**config.mk**
```make
export PLATFORM = asap7
export DESIGN_NAME = icache_flat
export DESIGN_NICKNAME = d
export VERILOG_FILES = /design/src/rtl/icache_if.sv /design/src/rtl/icache.sv /design/src/flat_wrapper.sv
export SDC_FILE = /design/constraint.sdc
export NUM_CORES = 1
export LEC_CHECK = 0
export ABC_AREA = 1
export CAP_MARGIN = 25
export CELL_PAD_IN_SITES_DETAIL_PLACEMENT = 0
export CELL_PAD_IN_SITES_GLOBAL_PLACEMENT = 1
export CORE_MARGIN = 1
export CORE_UTILIZATION = 45
export CORNER = BC
export CTS_CLUSTER_DIAMETER = 40
export DETAILED_ROUTE_END_ITERATION = 7
export DONT_BUFFER_PORTS = 1
export PLACE_DENSITY_LB_ADDON = 0.1
export SYNTH_ARGS = -nofsm -noshare
export SYNTH_HDL_FRONTEND = slang
export SYNTH_SLANG_ARGS = --single-unit
```
**constraint.sdc**
```tcl
# times in ps, capacitances in fF
create_clock -name CLK -period 460 [get_ports CLK]
set_input_delay 23 -clock CLK [delete_from_list [all_inputs] [get_ports CLK]]
set_output_delay 23 -clock CLK [all_outputs]
set_load 0.5 [all_outputs]
```
**src/rtl/icache_if.sv**
```systemverilog
// Fetch-side and refill-side bundles of the instruction cache.
// The datapath is master on dcif and the cache is master on ccif.
`default_nettype none

interface datapath_cache_if;
   logic        imemREN;
   logic [31:0] imemaddr;
   logic        ihit;
   logic [31:0] imemload;

   modport master (output imemREN, imemaddr, input  ihit, imemload);
   modport slave  (input  imemREN, imemaddr, output ihit, imemload);
endinterface

interface cache_control_if;
   logic        iREN;
   logic [31:0] iaddr;
   logic        iwait;
   logic [31:0] iload;

   modport master (output iREN, iaddr, input  iwait, iload);
   modport slave  (input  iREN, iaddr, output iwait, iload);
endinterface

`default_nettype wire

```
**src/rtl/icache.sv**
```systemverilog
// ---------------------------------------------------------------------------
// icache : direct-mapped, read-only, one-word-block instruction cache.
//          Zero-cycle hits; a miss stalls fetch until memory refills it.
// Rev 1.0
// ---------------------------------------------------------------------------
`default_nettype none

module icache #(
   parameter int NSETS = 16
) (
   input  logic             CLK,
   input  logic             nRST,
   datapath_cache_if.slave  dcif,
   cache_control_if.master  ccif
);
   localparam int IDX_W = $clog2(NSETS);
   localparam int TAG_W = 30 - IDX_W;

   typedef enum logic [0:0] {COMPARE = 1'b0, FETCH = 1'b1} state_t;

   state_t             state, state_nxt;
   logic [31:0]        miss_addr;
   logic [NSETS-1:0]   valid;
   logic [TAG_W-1:0]   tags  [NSETS];
   logic [31:0]        words [NSETS];

   logic [TAG_W-1:0]   req_tag, miss_tag;
   logic [IDX_W-1:0]   req_idx, miss_idx;
   logic               hit, latch_miss, refill;
   logic               ihit_c, iren_c;
   logic [31:0]        load_c, iaddr_c;

   assign req_tag  = dcif.imemaddr[31:IDX_W+2];
   assign req_idx  = dcif.imemaddr[IDX_W+1:2];
   assign miss_tag = miss_addr[31:IDX_W+2];
   assign miss_idx = miss_addr[IDX_W+1:2];

   assign hit = dcif.imemREN & valid[req_idx] & (tags[req_idx] == req_tag);

   always_ff @(posedge CLK) begin
      if (nRST) begin
         state     <= COMPARE;
         miss_addr <= '0;
         valid     <= '0;
      end else begin
         state <= state_nxt;
         if (latch_miss)
            miss_addr <= {dcif.imemaddr[31:2], 2'b00};
         if (refill)
            valid[miss_idx] <= 1'b1;
      end
   end

   // Tag/data arrays need no reset; the refill qualifier already excludes reset.
   always_ff @(posedge CLK) begin
      if (refill && !nRST) begin
         tags[miss_idx]  <= miss_tag;
         words[miss_idx] <= ccif.iload;
      end
   end

   always_comb begin
      state_nxt  = state;
      latch_miss = 1'b0;
      refill     = 1'b0;
      ihit_c     = 1'b0;
      load_c     = 32'h0;
      iren_c     = 1'b0;
      iaddr_c    = 32'h0;
      case (state)
         COMPARE: begin
            if (hit) begin
               ihit_c = 1'b1;
               load_c = words[req_idx];
            end else if (dcif.imemREN) begin
               latch_miss = 1'b1;
               state_nxt  = FETCH;
            end
         end
         FETCH: begin
            // Refill always targets miss_addr, whatever the datapath now requests.
            iren_c  = 1'b1;
            iaddr_c = miss_addr;
            if (!ccif.iwait) begin
               refill    = 1'b1;
               state_nxt = COMPARE;
            end
         end
         default: state_nxt = COMPARE;
      endcase
   end

   assign dcif.ihit     = ihit_c;
   assign dcif.imemload = load_c;
   assign ccif.iREN     = iren_c;
   assign ccif.iaddr    = iaddr_c;

endmodule

`default_nettype wire

```
**src/flat_wrapper.sv**
```systemverilog
// flat-port wrapper written by rule: the top's interface ports become plain ports
module icache_flat 
#(
   parameter int NSETS = 16
)
  (CLK, nRST, dcif_imemREN, dcif_imemaddr, dcif_ihit, dcif_imemload, ccif_iREN, ccif_iaddr, ccif_iwait, ccif_iload);
  datapath_cache_if dcif_i ();
  cache_control_if ccif_i ();
  input  logic CLK;
  input  logic nRST;
  input wire logic [$bits(dcif_i.imemREN)-1:0] dcif_imemREN;
  input wire logic [$bits(dcif_i.imemaddr)-1:0] dcif_imemaddr;
  output wire logic [$bits(dcif_i.ihit)-1:0] dcif_ihit;
  output wire logic [$bits(dcif_i.imemload)-1:0] dcif_imemload;
  output wire logic [$bits(ccif_i.iREN)-1:0] ccif_iREN;
  output wire logic [$bits(ccif_i.iaddr)-1:0] ccif_iaddr;
  input wire logic [$bits(ccif_i.iwait)-1:0] ccif_iwait;
  input wire logic [$bits(ccif_i.iload)-1:0] ccif_iload;
  assign dcif_i.imemREN = dcif_imemREN;
  assign dcif_i.imemaddr = dcif_imemaddr;
  assign dcif_ihit = dcif_i.ihit;
  assign dcif_imemload = dcif_i.imemload;
  assign ccif_iREN = ccif_i.iREN;
  assign ccif_iaddr = ccif_i.iaddr;
  assign ccif_i.iwait = ccif_iwait;
  assign ccif_i.iload = ccif_iload;
  icache #(.NSETS(NSETS)) u_core (.CLK(CLK), .nRST(nRST), .dcif(dcif_i), .ccif(ccif_i));
endmodule
```
==> results of run 1 <==
-- metal layers --
| metal | wire [µm] | global-route usage (%) | part of all wire [%] |
|---|---|---|---|
| M2 | 7470 | 29.0 | 45 |
| M5 | 252 | 1.32 | 1.5 |
| M3 | 8050 | 23.4 | 48 |
| M7 | 0 | 0 | 0 |
| M6 | 0 | 0 | 0 |
| M4 | 912 | 1.42 | 5.5 |
-- worst max path at each step --
| stage | endpoint | depth (start not counted) | from |
|---|---|---|---|
| finish | dcif_imemload[1] | 15 | dcif_imemaddr[2] |
| global route | dcif_imemload[1] | 21 | dcif_imemaddr[3] |
| CTS | dcif_imemload[18] | 17 | dcif_imemaddr[3] |
| detailed placement | dcif_imemload[23] | 16 | dcif_imemaddr[2] |
| global placement | dcif_imemload[23] | 18 | dcif_imemaddr[3] |
| floorplan | dcif_imemload[22] | 18 | dcif_imemaddr[3] |
-- registers in the layout (all words and copies together) (netlist names) --
name	cells
u_core.tags	416
u_core.state	1
u_core.valid	16
u_core.miss_addr	30
u_core.words	512
-- metrics by stage --
step           hold slack, ps  power (W)
3_3_place_gp             18.1    0.00596
6_report                 9.74    0.00859
4_1_cts                 0.530    0.00862
3_5_place_dp             18.2    0.00596
5_1_grt                  2.95    0.00882
2_1_floorplan            17.7    0.00587
-- cells in the mapped netlist (5+ instances only) --
cell type  number
INVx1         281
AND3x1         70
AND2x2        171
BUFx3          42
OR2x2          13
BUFx4f         14
AOI211x1        6
NOR3x1          8
AO32x1         12
NOR2x1       1135
NAND2x1       216
BUFx2         394
NAND3x1        19
BUFx5           8
NOR2x2         38
BUFx6f         32
OA22x2         30
AO21x1       1540
OAI21x1       271
AOI21x1       288
DFFHQNx1      975
BUFx12f         5
-- logic make-up (layout without fill, tap and decap cells) --
kind of cell | after synthesis | in the layout | share of synthesized area (%)
compound gates | 2148 | 2148 | 29.7
other cells | 1 | 2 | 0.00628
xor+xnor | 4 | 4 | 0.0921
flops | 975 | 975 | 40.8
simple gates | 1671 | 1671 | 21.6
buf+inv | 784 | 904 | 7.74
-- cell usage in the layout, fill, tap and decap left out, types with 53 or more instances in the layout --
cell | synthesis | layout
OAI21x1 | 271 | 271
AOI21x1 | 288 | 288
AO21x1 | 1540 | 1540
AND2x2 | 171 | 171
BUFx2 | 394 | 419
DFFHQNx1 | 975 | 975
BUFx16f | 0 | 53
NAND2x1 | 216 | 216
NOR2x1 | 1135 | 1135
AND3x1 | 70 | 54
INVx1 | 281 | 279
-- cell type report --
type                    count  area share (%)
well taps                 363            1.44
repair buffers            519            6.13
clock buffers              88            3.07
inverters                 285            1.74
clock inverters            12           0.210
tie cells                   2          0.0119
flip-flops and latches    975            38.6
multi-input cells        3823            48.8
-- timing repair --
action	4_1_cts	5_1_grt
hold endpoints to repair	542	0
setup buffers	0	4
setup endpoints to repair	0	33
hold buffers	410	0
gates resized for setup	0	9
-- power groups by stage --
stage	logic (W)	clock network [W]	registers, W
after floorplan	0.00148	0	0.00439
after global placement	0.00154	0	0.00442
after detailed placement	0.00154	0	0.00442
after CTS	0.00167	0.00263	0.00431
after global routing	0.00177	0.00272	0.00433
final	0.00169	0.00260	0.00431
-- worst max-delay path: stages --
cell     delay [ps]
BUFx24           30
AND2x2           75
OAI21x1          13
OAI21x1          10
NOR2x1           14
OAI21x1          13
AND2x2           19
NAND3x1           9
NOR2x1           12
NAND2x1          10
NOR2x1           14
NAND3x2          18
BUFx3            23
BUFx4f           20
NOR2x1           10
==> summary.md, run 1 <==
| Metric | Value |
|---|---|
| Status | `finished with violations` |
| Failing checks | `max-slew violations, negative setup slack` |
| Largest net degree at the start of global routing | `175` |
| Top cell type by total area after synthesis | `DFFHQNx1` |
| R2r worst-path depth | `6` |
| Worst Hold Launch | `ccif_iload[11]` |
| Sw frac | `26.8%` |
| Final worst setup slack | `-42.4 ps` |
| Core Footprint | `0.00154 mm²` |
| Final worst-path cycle share | `109%` |
| Die height | `41.3 µm` |
| Pins Over Slew Limit | `182` |
| Hold EP | `u_core.words[8][11]$_DFFE_PP_` |
| TritonCTS clock tree | `built` |
| Synth area leaders | `DFFHQNx1 41%, AO21x1 19%, NOR2x1 14%` |
| Arrival time at the worst endpoint | `479 ps` |
| Clock skew | `9.57 ps` |
| Pleak | `439 nW` |
| Max Root-Sink Buffers | `3` |
| Setup TNS | `-1279 ps` |
| Synthesis-to-layout area growth | `5.85%` |
| First-pass DRT Iterations | `4` |
| Ant diodes | `0` |
| Avg Cell Area, Syn | `0.125 µm²` |
| Design area | `737 µm²` |
| Crit path time final | `502 ps` |
| Clock share of power | `30.2%` |
| Number of synthesized register bits | `975` |
| Starting Density | `45.3%` |
| Hold Path Class | `input port to flip-flop` |
| Final setup vio count | `33` |
| Htree depth | `2` |
| Die area | `0.00171 mm²` |
| Hold-critical path depth | `5` |
| Clock-pin slew on the worst setup and hold paths | `14 ps` |
| Final Hold Fails | `0` |
| Synthesis Warnings | `1` |
| Synth unique cells | `29` |
| Register area share after synthesis | `40.8%` |
| Pwr/cell area | `11700 mW/mm²` |
| Post-route ant nets | `0` |
| Filler cells | `7962` |
| Max Cap Viol | `0` |
| Relative slew slack | `-73.9%` |
| Share of layout cells above drive strength 1 | `15.8%` |
| # placed instances | `5550` |
| Die width | `41.3 µm` |
| WP data required | `437 ps` |
| DRT iter0 DRCs | `845` |
| Total length of routed wires | `16.7 mm` |
| Crit path max fanout | `136` |
| Final cell count without fillers | `6067` |
| Fmax | `1990 MHz` |
| Cell count after synthesis | `5583` |
| FF-to-FF Start | `u_core.state$_SDFF_PP0_` |
| Sw Pwr | `0.00230 W` |
| Global-route wire length before repair | `24.6 mm` |
| Vias in the first global route | `41600` |
| Worst Setup End Kind | `output pin` |
| CTS Buf Count | `54` |
| FF+latch area | `284 µm²` |
| Via density | `7.79` |
| Critical Path Start Type | `input port` |
| Nets | `5728` |
| Slew @ Worst Pin | `556 ps` |
| R2R Setup Slk | `113 ps` |
| GR Overflow Total | `0` |
| Async S/R FF share, synth | `0%` |
| Internal Power | `0.00629 W` |
| Post-Syn Area | `696 µm²` |
| DRC viols | `0` |
| Unrepaired setup endpoints after global routing | `false` |
| Port Buffer Count | `0` |
| Place WS | `30.7 ps` |
| DR vias | `47300` |
| CTS root buf | `BUFx8` |
| Post-synth top area share | `40.8%` |
| GRT Util Overall | `11.4%` |
| Post-DP HPWL | `8.96 mm` |
| Comb pwr share | `19.6%` |
| Cell row count | `145` |
| Clock sinks | `975` |
| DR WL/cell | `2.75 µm` |
| Maximum vdd drop | `4450 µV` |
| Critical path class | `input port to output pin` |
| Multi-input gate area | `360 µm²` |
| IO Pins | `134` |
| Top FF cell, synth | `DFFHQNx1` |
| Gpl congestion | `0.541` |
| Fin util | `48.0%` |
| Part of the power in registers | `50.1%` |
| Worst-skew pair later-pin latency | `85 ps` |
| FF-to-FF End | `u_core.tags[2][2]$_DFFE_PP_` |
| DP Area | `681 µm²` |
Power figures use the tool's default switching activity.
==> run 2: changes to the inputs <==
--- a/config.mk
+++ b/config.mk
@@ -9,6 +9,7 @@
 export CAP_MARGIN = 25
 export CELL_PAD_IN_SITES_DETAIL_PLACEMENT = 0
 export CELL_PAD_IN_SITES_GLOBAL_PLACEMENT = 1
+export CORE_ASPECT_RATIO = 1.1
 export CORE_MARGIN = 1
 export CORE_UTILIZATION = 45
 export CORNER = BC
==> run 2 against run 1 <==
Compared with the run above: the run ends with max-slew violations unresolved; maximum frequency is 14% higher; combinational power is 2% higher; total power is 0.48% lower; largest power group unchanged; routed wire length is 3.6% higher; sequential share of layout area is 0.62 points lower; final cell count is 2.0% higher; clock-buffer cell count is 5 lower; critical endpoint is now dcif_imemload[20]; via count is 1.7% higher; hold slack worse by 1.5 ps; non-clock buffer count is 103 higher; global-route usage is 0.31 points higher.
==> summary.md, run 2 (synthesis results as in run 1) <==
| Metric | Value |
|---|---|
| Status | `finished with violations` |
| Failing checks | `max-slew violations` |
| Max Root-Sink Buffers | `3 (unchanged)` |
| Crit path time final | `440 ps (-62.0 ps)` |
| Pins Over Slew Limit | `24 (-87%)` |
| Worst-skew pair later-pin latency | `86 ps (+2 ps)` |
| Critical Path Start Type | `input port` |
| Final worst-path cycle share | `95.7% (-13 points)` |
| Largest net degree at the start of global routing | `169 (-3.4%)` |
| Most common cell after layout, fill and taps aside | `AO21x1` |
| DRT iter0 DRCs | `868 (+2.7%)` |
| Port Buffer Count | `0 (unchanged)` |
| DR WL/cell | `2.79 µm (+1.6%)` |
| TritonCTS clock tree | `built` |
| Share of layout cells above drive strength 1 | `17.3% (+1.6 points)` |
| Final Hold Fails | `0 (unchanged)` |
| Die height | `43.3 µm (+4.6%)` |
| Max reg flops | `512 (unchanged)` |
| Post-DP HPWL | `9.61 mm (+7.3%)` |
| Worst Setup End Kind | `output pin` |
| DR vias | `48100 (+1.7%)` |
| Clock skew | `11.6 ps (+2.00 ps)` |
| Clock sinks | `975 (unchanged)` |
| Die width | `39.5 µm (-4.4%)` |
| CTS root buf | `BUFx8` |
| Setup TNS | `0 ps (+1279 ps)` |
| Post-route ant nets | `0 (unchanged)` |
| Largest reg by FF count | `u_core.words` |
| Total length of routed wires | `17.3 mm (+3.6%)` |
| GRT Util Overall | `11.7% (+0.31 points)` |
| Pwr/cell area | `11400 mW/mm² (-2.1%)` |
| Starting Density | `45.3% (about the same)` |
| Global-route wire length before repair | `25.3 mm (+2.8%)` |
| Final cell count without fillers | `6187 (+2.0%)` |
| WHS | `8.26 ps (-1.48 ps)` |
| First-pass DRT Iterations | `6 (+2)` |
| Final setup vio count | `0 (-100%)` |
| Cell row count | `152 (+4.8%)` |
| Vias in the first global route | `42600 (+2.4%)` |
| Multi-input gate area | `360 µm² (+0.10%)` |
| CP max stage delay | `33 ps (-42 ps)` |
| Slew @ Worst Pin | `347 ps (-209 ps)` |
| Clock-pin slew on the worst setup and hold paths | `15 ps (about the same)` |
| DRC viols | `0 (unchanged)` |
| Pleak | `452 nW (+2.9%)` |
| Filler cells | `8069 (+1.3%)` |
| GR Overflow Total | `0 (unchanged)` |
| Hold Path Class | `input port to flip-flop` |
| Arrival time at the worst endpoint | `417 ps (-62 ps)` |
| Via density | `7.77 (-0.29%)` |
| Nets | `5830 (+1.8%)` |
| CP Buf/Inv Count | `5 (+2)` |
| Most frequent cells in the layout | `1540 x AO21x1, 1131 x NOR2x1, 975 x DFFHQNx1, 415 x BUFx2, 288 x AOI21x1` |
| IO Pins | `134 (unchanged)` |
| Ant diodes | `0 (unchanged)` |
| WP data required | `437 ps (about the same)` |
| Slowest CP cell | `INVx3` |
| Maximum vdd drop | `4710 µV (+5.8%)` |
| Place WS | `-23.4 ps (-54.1 ps)` |
| Synthesis-to-layout area growth | `7.59%` |
| Largest regs | `u_core.words (512), u_core.tags (416), u_core.miss_addr (30)` |
| CTS Buf Count | `52 (-3.7%)` |
| Fmax | `2270 MHz (+14%)` |
| Unrepaired setup endpoints after global routing | `false` |
| Die area | `0.00171 mm² (about the same)` |
| FF+latch area | `284 µm² (unchanged)` |
| Gpl congestion | `0.563 (+4.0%)` |
| # placed instances | `5641 (+1.6%)` |
| Final worst setup slack | `19.6 ps (+62.0 ps)` |
| Max Cap Viol | `0 (unchanged)` |
| Htree depth | `2 (unchanged)` |
| Critical-path cell list | `INVx3 > BUFx6f > AOI21x1 > NAND2x1 > NAND2x1 > NOR2x1 > INVx2 > NAND3x1 > NOR2x1 > NAND2x1 > NOR2x1 > NAND3x2 > BUFx24 > BUFx12f > NOR2x2` |
| Crit path max fanout | `81 (-40%)` |
| Critical path class | `input port to output pin` |
| Crit path max-delay family | `buffers and inverters` |
| Core Footprint | `0.00154 mm² (about the same)` |
| Relative slew slack | `-8.47% (+65 points)` |
run 2: worst min-delay path: stages:
cell and delay [ps]:
BUFx2 11, BUFx2 12, BUFx2 13, BUFx2 24
AO21x1 21
run 2: final cells by class:
type	count	area share [%]
Inverter	285	1.75
Clock buffer	83	2.82
Timing Repair inverter	1	0.0253
Timing Repair Buffer	622	7.60
Tap cell	381	1.48
Sequential cell	975	38.0
Clock inverter	15	0.265
Multi-Input combinational cell	3823	48.1
Tie cell	2	0.0117
run 2: repair_timing:
item | 4_1_cts | 5_1_grt
gates cloned | 3 | 8
resized for setup | 1 | 47
pin swaps | 0 | 31
setup buffers | 1 | 27
setup endpoints to repair | 30 | 32
hold endpoints to repair | 551 | 0
hold buffers | 409 | 0
run 2: where the power goes:
part	total [W]	switching (W)	leakage, nW	internal (W)
sequential	0.00431	0.000346	129	0.00396
combinational	0.00173	0.000784	300	0.000941
clock	0.00252	0.00120	22.0	0.00132
total	0.00855	0.00233	452	0.00622
run 2: through the flow:
stage / instance area, µm² / utilization [%] / power [W]
after floorplan: 696 / - / 0.00587
after detailed placement: 688 / 44.8 / 0.00599
after CTS: 743 / 48.3 / 0.00856
after global routing: 749 / 48.7 / 0.00877
final: 749 / 48.7 / 0.00855
after global placement: 688 / 44.7 / 0.00599
run 2: routing by layer:
metal | vias up | wire length (µm) | GRT usage [%]
M1 | 18700 | - | -
M2 | 27300 | 7780 | 30.3
M3 | 1896 | 8220 | 23.7
M4 | 155 | 1080 | 1.70
M5 | 0 | 202 | 1.11
M6 | 0 | 0 | 0
M7 | - | 0 | 0
run 2: worst paths after layout:
path	startpoint	end	cells after the start	slack (ps)
worst max-delay path	dcif_imemaddr[5]	dcif_imemload[20]	15	20
worst min-delay path	ccif_iload[22]	u_core.words[14][22]$_DFFE_PP_	5	8
worst max register to register	u_core.tags[7][17]$_DFFE_PP_	u_core.miss_addr[6]$_SDFFE_PP0P_	22	115
worst min register to register	u_core.valid[1]$_SDFFE_PP0P_	u_core.valid[1]$_SDFFE_PP0P_	2	45
==> run 3: changes to the inputs <==
--- a/config.mk
+++ b/config.mk
@@ -5,7 +5,6 @@
 export SDC_FILE = /design/constraint.sdc
 export NUM_CORES = 1
 export LEC_CHECK = 0
-export ABC_AREA = 1
 export CAP_MARGIN = 25
 export CELL_PAD_IN_SITES_DETAIL_PLACEMENT = 0
 export CELL_PAD_IN_SITES_GLOBAL_PLACEMENT = 1
@@ -13,6 +12,7 @@
 export CORE_MARGIN = 1
 export CORE_UTILIZATION = 45
 export CORNER = BC
+export CTS_BUF_LIST = BUFx8_ASAP7_75t_R
 export CTS_CLUSTER_DIAMETER = 40
 export DETAILED_ROUTE_END_ITERATION = 7
 export DONT_BUFFER_PORTS = 1
==> run 3 against run 2 <==
Compared with the run above: the run ends with max-slew violations, negative setup slack unresolved; combinational power decreased by 10%; highest routed layer unchanged; die area fell by 0.79%; critical path depth fell by 2; critical path type unchanged; utilization decreased by 1.1 points; critical endpoint is now dcif_imemload[29]; register-to-register slack worse by 14 ps; sequential cell count did not move; maximum frequency is 5.3% lower.
==> summary.md, run 3 <==
| Metric | Value |
|---|---|
| Pleak | `484 nW (+7.1%)` |
| Slew @ Worst Pin | `388 ps (+40.9 ps)` |
| Worst Setup End Kind | `output pin` |
| Number of synthesized register bits | `975 (unchanged)` |
| Pins Over Slew Limit | `47 (+96%)` |
| Most common cell after layout, fill and taps aside | `DFFHQNx1` |
| Largest net degree at the start of global routing | `190 (+12%)` |
| Status | `finished with violations` |
| Die height | `43.1 µm (-0.40%)` |
| Async S/R FF share, synth | `0% (unchanged)` |
| Adder-cell share of the synthesized area | `0% (unchanged)` |
| Final setup vio count | `8 (+8)` |
| Gpl congestion | `0.570 (+1.3%)` |
| Synthesis-to-layout area growth | `4.92%` |
| Post-route ant nets | `0 (unchanged)` |
| Failing checks | `max-slew violations, negative setup slack` |
| Post-DP HPWL | `11.0 mm (+15%)` |
| Top-count cell post-synth | `DFFHQNx1` |
| Fmax | `2150 MHz (-5.3%)` |
| Top cell type by total area after synthesis | `DFFHQNx1` |
| Core Footprint | `0.00152 mm² (-1.1%)` |
| Critical Path Start Type | `input port` |
| Worst-skew pair later-pin latency | `82 ps (-5 ps)` |
| Post-synth top area share | `41.2% (+0.34 points)` |
| CTS root buf | `BUFx8` |
| First-pass DRT Iterations | `4 (-2)` |
| Avg Cell Area, Syn | `0.125 µm² (+0.25%)` |
| Largest family of logic cells by synthesized area | `compound AO/OA/AOI/OAI gates` |
| IO Pins | `134 (unchanged)` |
| Largest reg by FF count | `u_core.words` |
| Top FF cell, synth | `DFFHQNx1` |
| Crit path max fanout | `114 (+41%)` |
| Fin util | `47.6% (-1.1 points)` |
| Clock sinks | `975 (unchanged)` |
| WHS | `10.4 ps (+2.10 ps)` |
| Global-route wire length before repair | `27.8 mm (+10%)` |
| Filler cells | `8119 (+0.62%)` |
| Commonest cells post-synth | `975 x DFFHQNx1, 719 x AO21x1, 526 x NAND2x1, 494 x BUFx2, 403 x INVx1` |
| Simple-Gate Fraction of Synth Area | `24.2% (+2.6 points)` |
| Hold Path Class | `input port to flip-flop` |
| Vias in the first global route | `42600 (-0.063%)` |
| Starting Density | `45.4% (+0.12 points)` |
| Via density | `8.42 (+8.3%)` |
| DR WL/cell | `3.34 µm (+20%)` |
| WP data required | `437 ps (about the same)` |
| Max Cap Viol | `0 (unchanged)` |
| Synth unique cells | `39 (+34%)` |
| Pwr/cell area | `11900 mW/mm² (+4.3%)` |
| Maximum vdd drop | `3770 µV (-20%)` |
| Most frequent cells in the layout | `975 x DFFHQNx1, 719 x AO21x1, 521 x NAND2x1, 451 x INVx1, 378 x NOR2x1` |
| Ant diodes | `0 (unchanged)` |
| Max reg flops | `512 (unchanged)` |
| Relative slew slack | `-21.3% (-13 points)` |
| GR Overflow Total | `0 (unchanged)` |
| Place WS | `4.42 ps (+27.8 ps)` |
| Port Buffer Count | `0 (unchanged)` |
| Share of layout cells above drive strength 1 | `27.6% (+10 points)` |
| Arrival time at the worst endpoint | `442 ps (+25 ps)` |
| Xor/xnor share of the synthesized area | `0.279% (+0.19 points)` |
| Clock skew | `7.52 ps (-4.04 ps)` |
| M2 WL | `8.12 mm (+4.3%)` |
| Total length of routed wires | `19.8 mm (+15%)` |
| Critical path class | `input port to output pin` |
| Synthesis Warnings | `1 (unchanged)` |
| Largest regs | `u_core.words (512), u_core.tags (416), u_core.miss_addr (30)` |
| Max Root-Sink Buffers | `3 (unchanged)` |
| DRC viols | `0 (unchanged)` |
| Final Hold Fails | `0 (unchanged)` |
| GRT Util Overall | `13.5% (+1.8 points)` |
| Clock-pin slew on the worst setup and hold paths | `12 ps (-3 ps)` |
| Setup Fix Bufs, Post-CTS | `0 (-1)` |
| Design area | `724 µm² (-3.3%)` |
| DRT iter0 DRCs | `1017 (+17%)` |
| Cell row count | `151 (-0.66%)` |
| DR vias | `49900 (+3.9%)` |
| DP Area | `675 µm² (-2.0%)` |
| Post-Syn Area | `691 µm² (-0.83%)` |
| Crit path time final | `465 ps (+24.8 ps)` |
| CTS Buf Count | `114 (+120%)` |
| Die area | `0.00170 mm² (-0.79%)` |
| Setup TNS | `-32.2 ps (-32.2 ps)` |
| Synth area leaders | `DFFHQNx1 41%, AO21x1 9.1%, NAND2x1 6.7%` |
| Nets | `5540 (-5.0%)` |
| Die width | `39.3 µm (-0.39%)` |
| Register area share after synthesis | `41.2% (+0.34 points)` |
| Final worst setup slack | `-5.14 ps (-24.8 ps)` |
| M3 WL | `9.78 mm (+19%)` |
| Final worst-path cycle share | `101% (+5.4 points)` |
| TritonCTS clock tree | `built` |
| Compound-gate portion of the synthesized area | `25.8% (-3.9 points)` |
| M4 WL | `1.58 mm (+46%)` |
| Unrepaired setup endpoints after global routing | `false` |
| Cell count after synthesis | `5523 (-1.1%)` |
| Htree depth | `3 (+1)` |
-- run 3: worst paths after layout --
check / from / to / slack [ps] / depth (start not counted)
setup / recovery: dcif_imemaddr[2] / dcif_imemload[29] / -5 / 13
hold reg to reg: u_core.tags[9][17]$_DFFE_PP_ / u_core.tags[9][17]$_DFFE_PP_ / 35 / 1
hold / removal: dcif_imemaddr[14] / u_core.miss_addr[14]$_SDFFE_PP0P_ / 10 / 6
setup reg to reg: u_core.tags[1][15]$_DFFE_PP_ / u_core.state$_SDFF_PP0_ / 102 / 13
-- run 3: layout make-up --
cell class / count / area, µm² / share of cell area, %
Multi-Input combinational cell: 3599 / 348 / 48.1
Sequential cell: 975 / 284 / 39.2
Timing Repair Buffer: 374 / 34.9 / 4.82
Clock buffer: 146 / 25.5 / 3.53
Inverter: 406 / 17.9 / 2.47
Tap cell: 378 / 11.0 / 1.52
Clock inverter: 53 / 2.41 / 0.332
Tie cell: 2 / 0.0875 / 0.0121
-- run 3: kinds of logic (layout without fill, tap and decap cells) --
kind of cell    count (synthesis)  in the layout
compound gates               1707           1707
xor+xnor                       12             12
buf+inv                       948            979
flops                         975            975
other cells                     1              2
simple gates                 1880           1880
-- run 3: report_power, final --
part | switching (W) | internal [W] | leakage [nW]
Sequential | 0.000363 | 0.00407 | 140
Combinational | 0.000711 | 0.000842 | 320
Clock | 0.00119 | 0.00145 | 23.2
-- run 3: routing by layer --
metal | vias to the layer above | share of wire [%] | GRT usage, %
M1 | 18500 | - | -
M2 | 28600 | 41 | 32.6
M3 | 2622 | 49 | 28.4
M4 | 277 | 7.9 | 2.33
M5 | 0 | 1.8 | 2.00
M6 | 0 | 0 | 0
M7 | - | 0 | 0
-- run 3: metrics by stage --
step | std cells | total power (W)
2_1_floorplan | 5524 | 0.00584
3_3_place_gp | 5468 | 0.00595
3_5_place_dp | 5468 | 0.00596
4_1_cts | 5925 | 0.00862
5_1_grt | 5933 | 0.00885
6_report | 5933 | 0.00862
-- run 3: timing repair --
item,4_1_cts,5_1_grt
hold buffers,258,0
gates resized for setup,0,2
endpoints found under the setup margin,0,33
endpoints found under the hold margin,551,0
-- run 3: critical path, cell delays in order --
cell	delay, ps
BUFx24	38
BUFx24	32
BUFx16f	23
AND2x2	29
AO21x1	17
AOI22x1	12
AND3x1	27
OR3x1	18
AND4x1	22
AND5x1	31
AND5x2	32
BUFx3	22
OA21x2	25
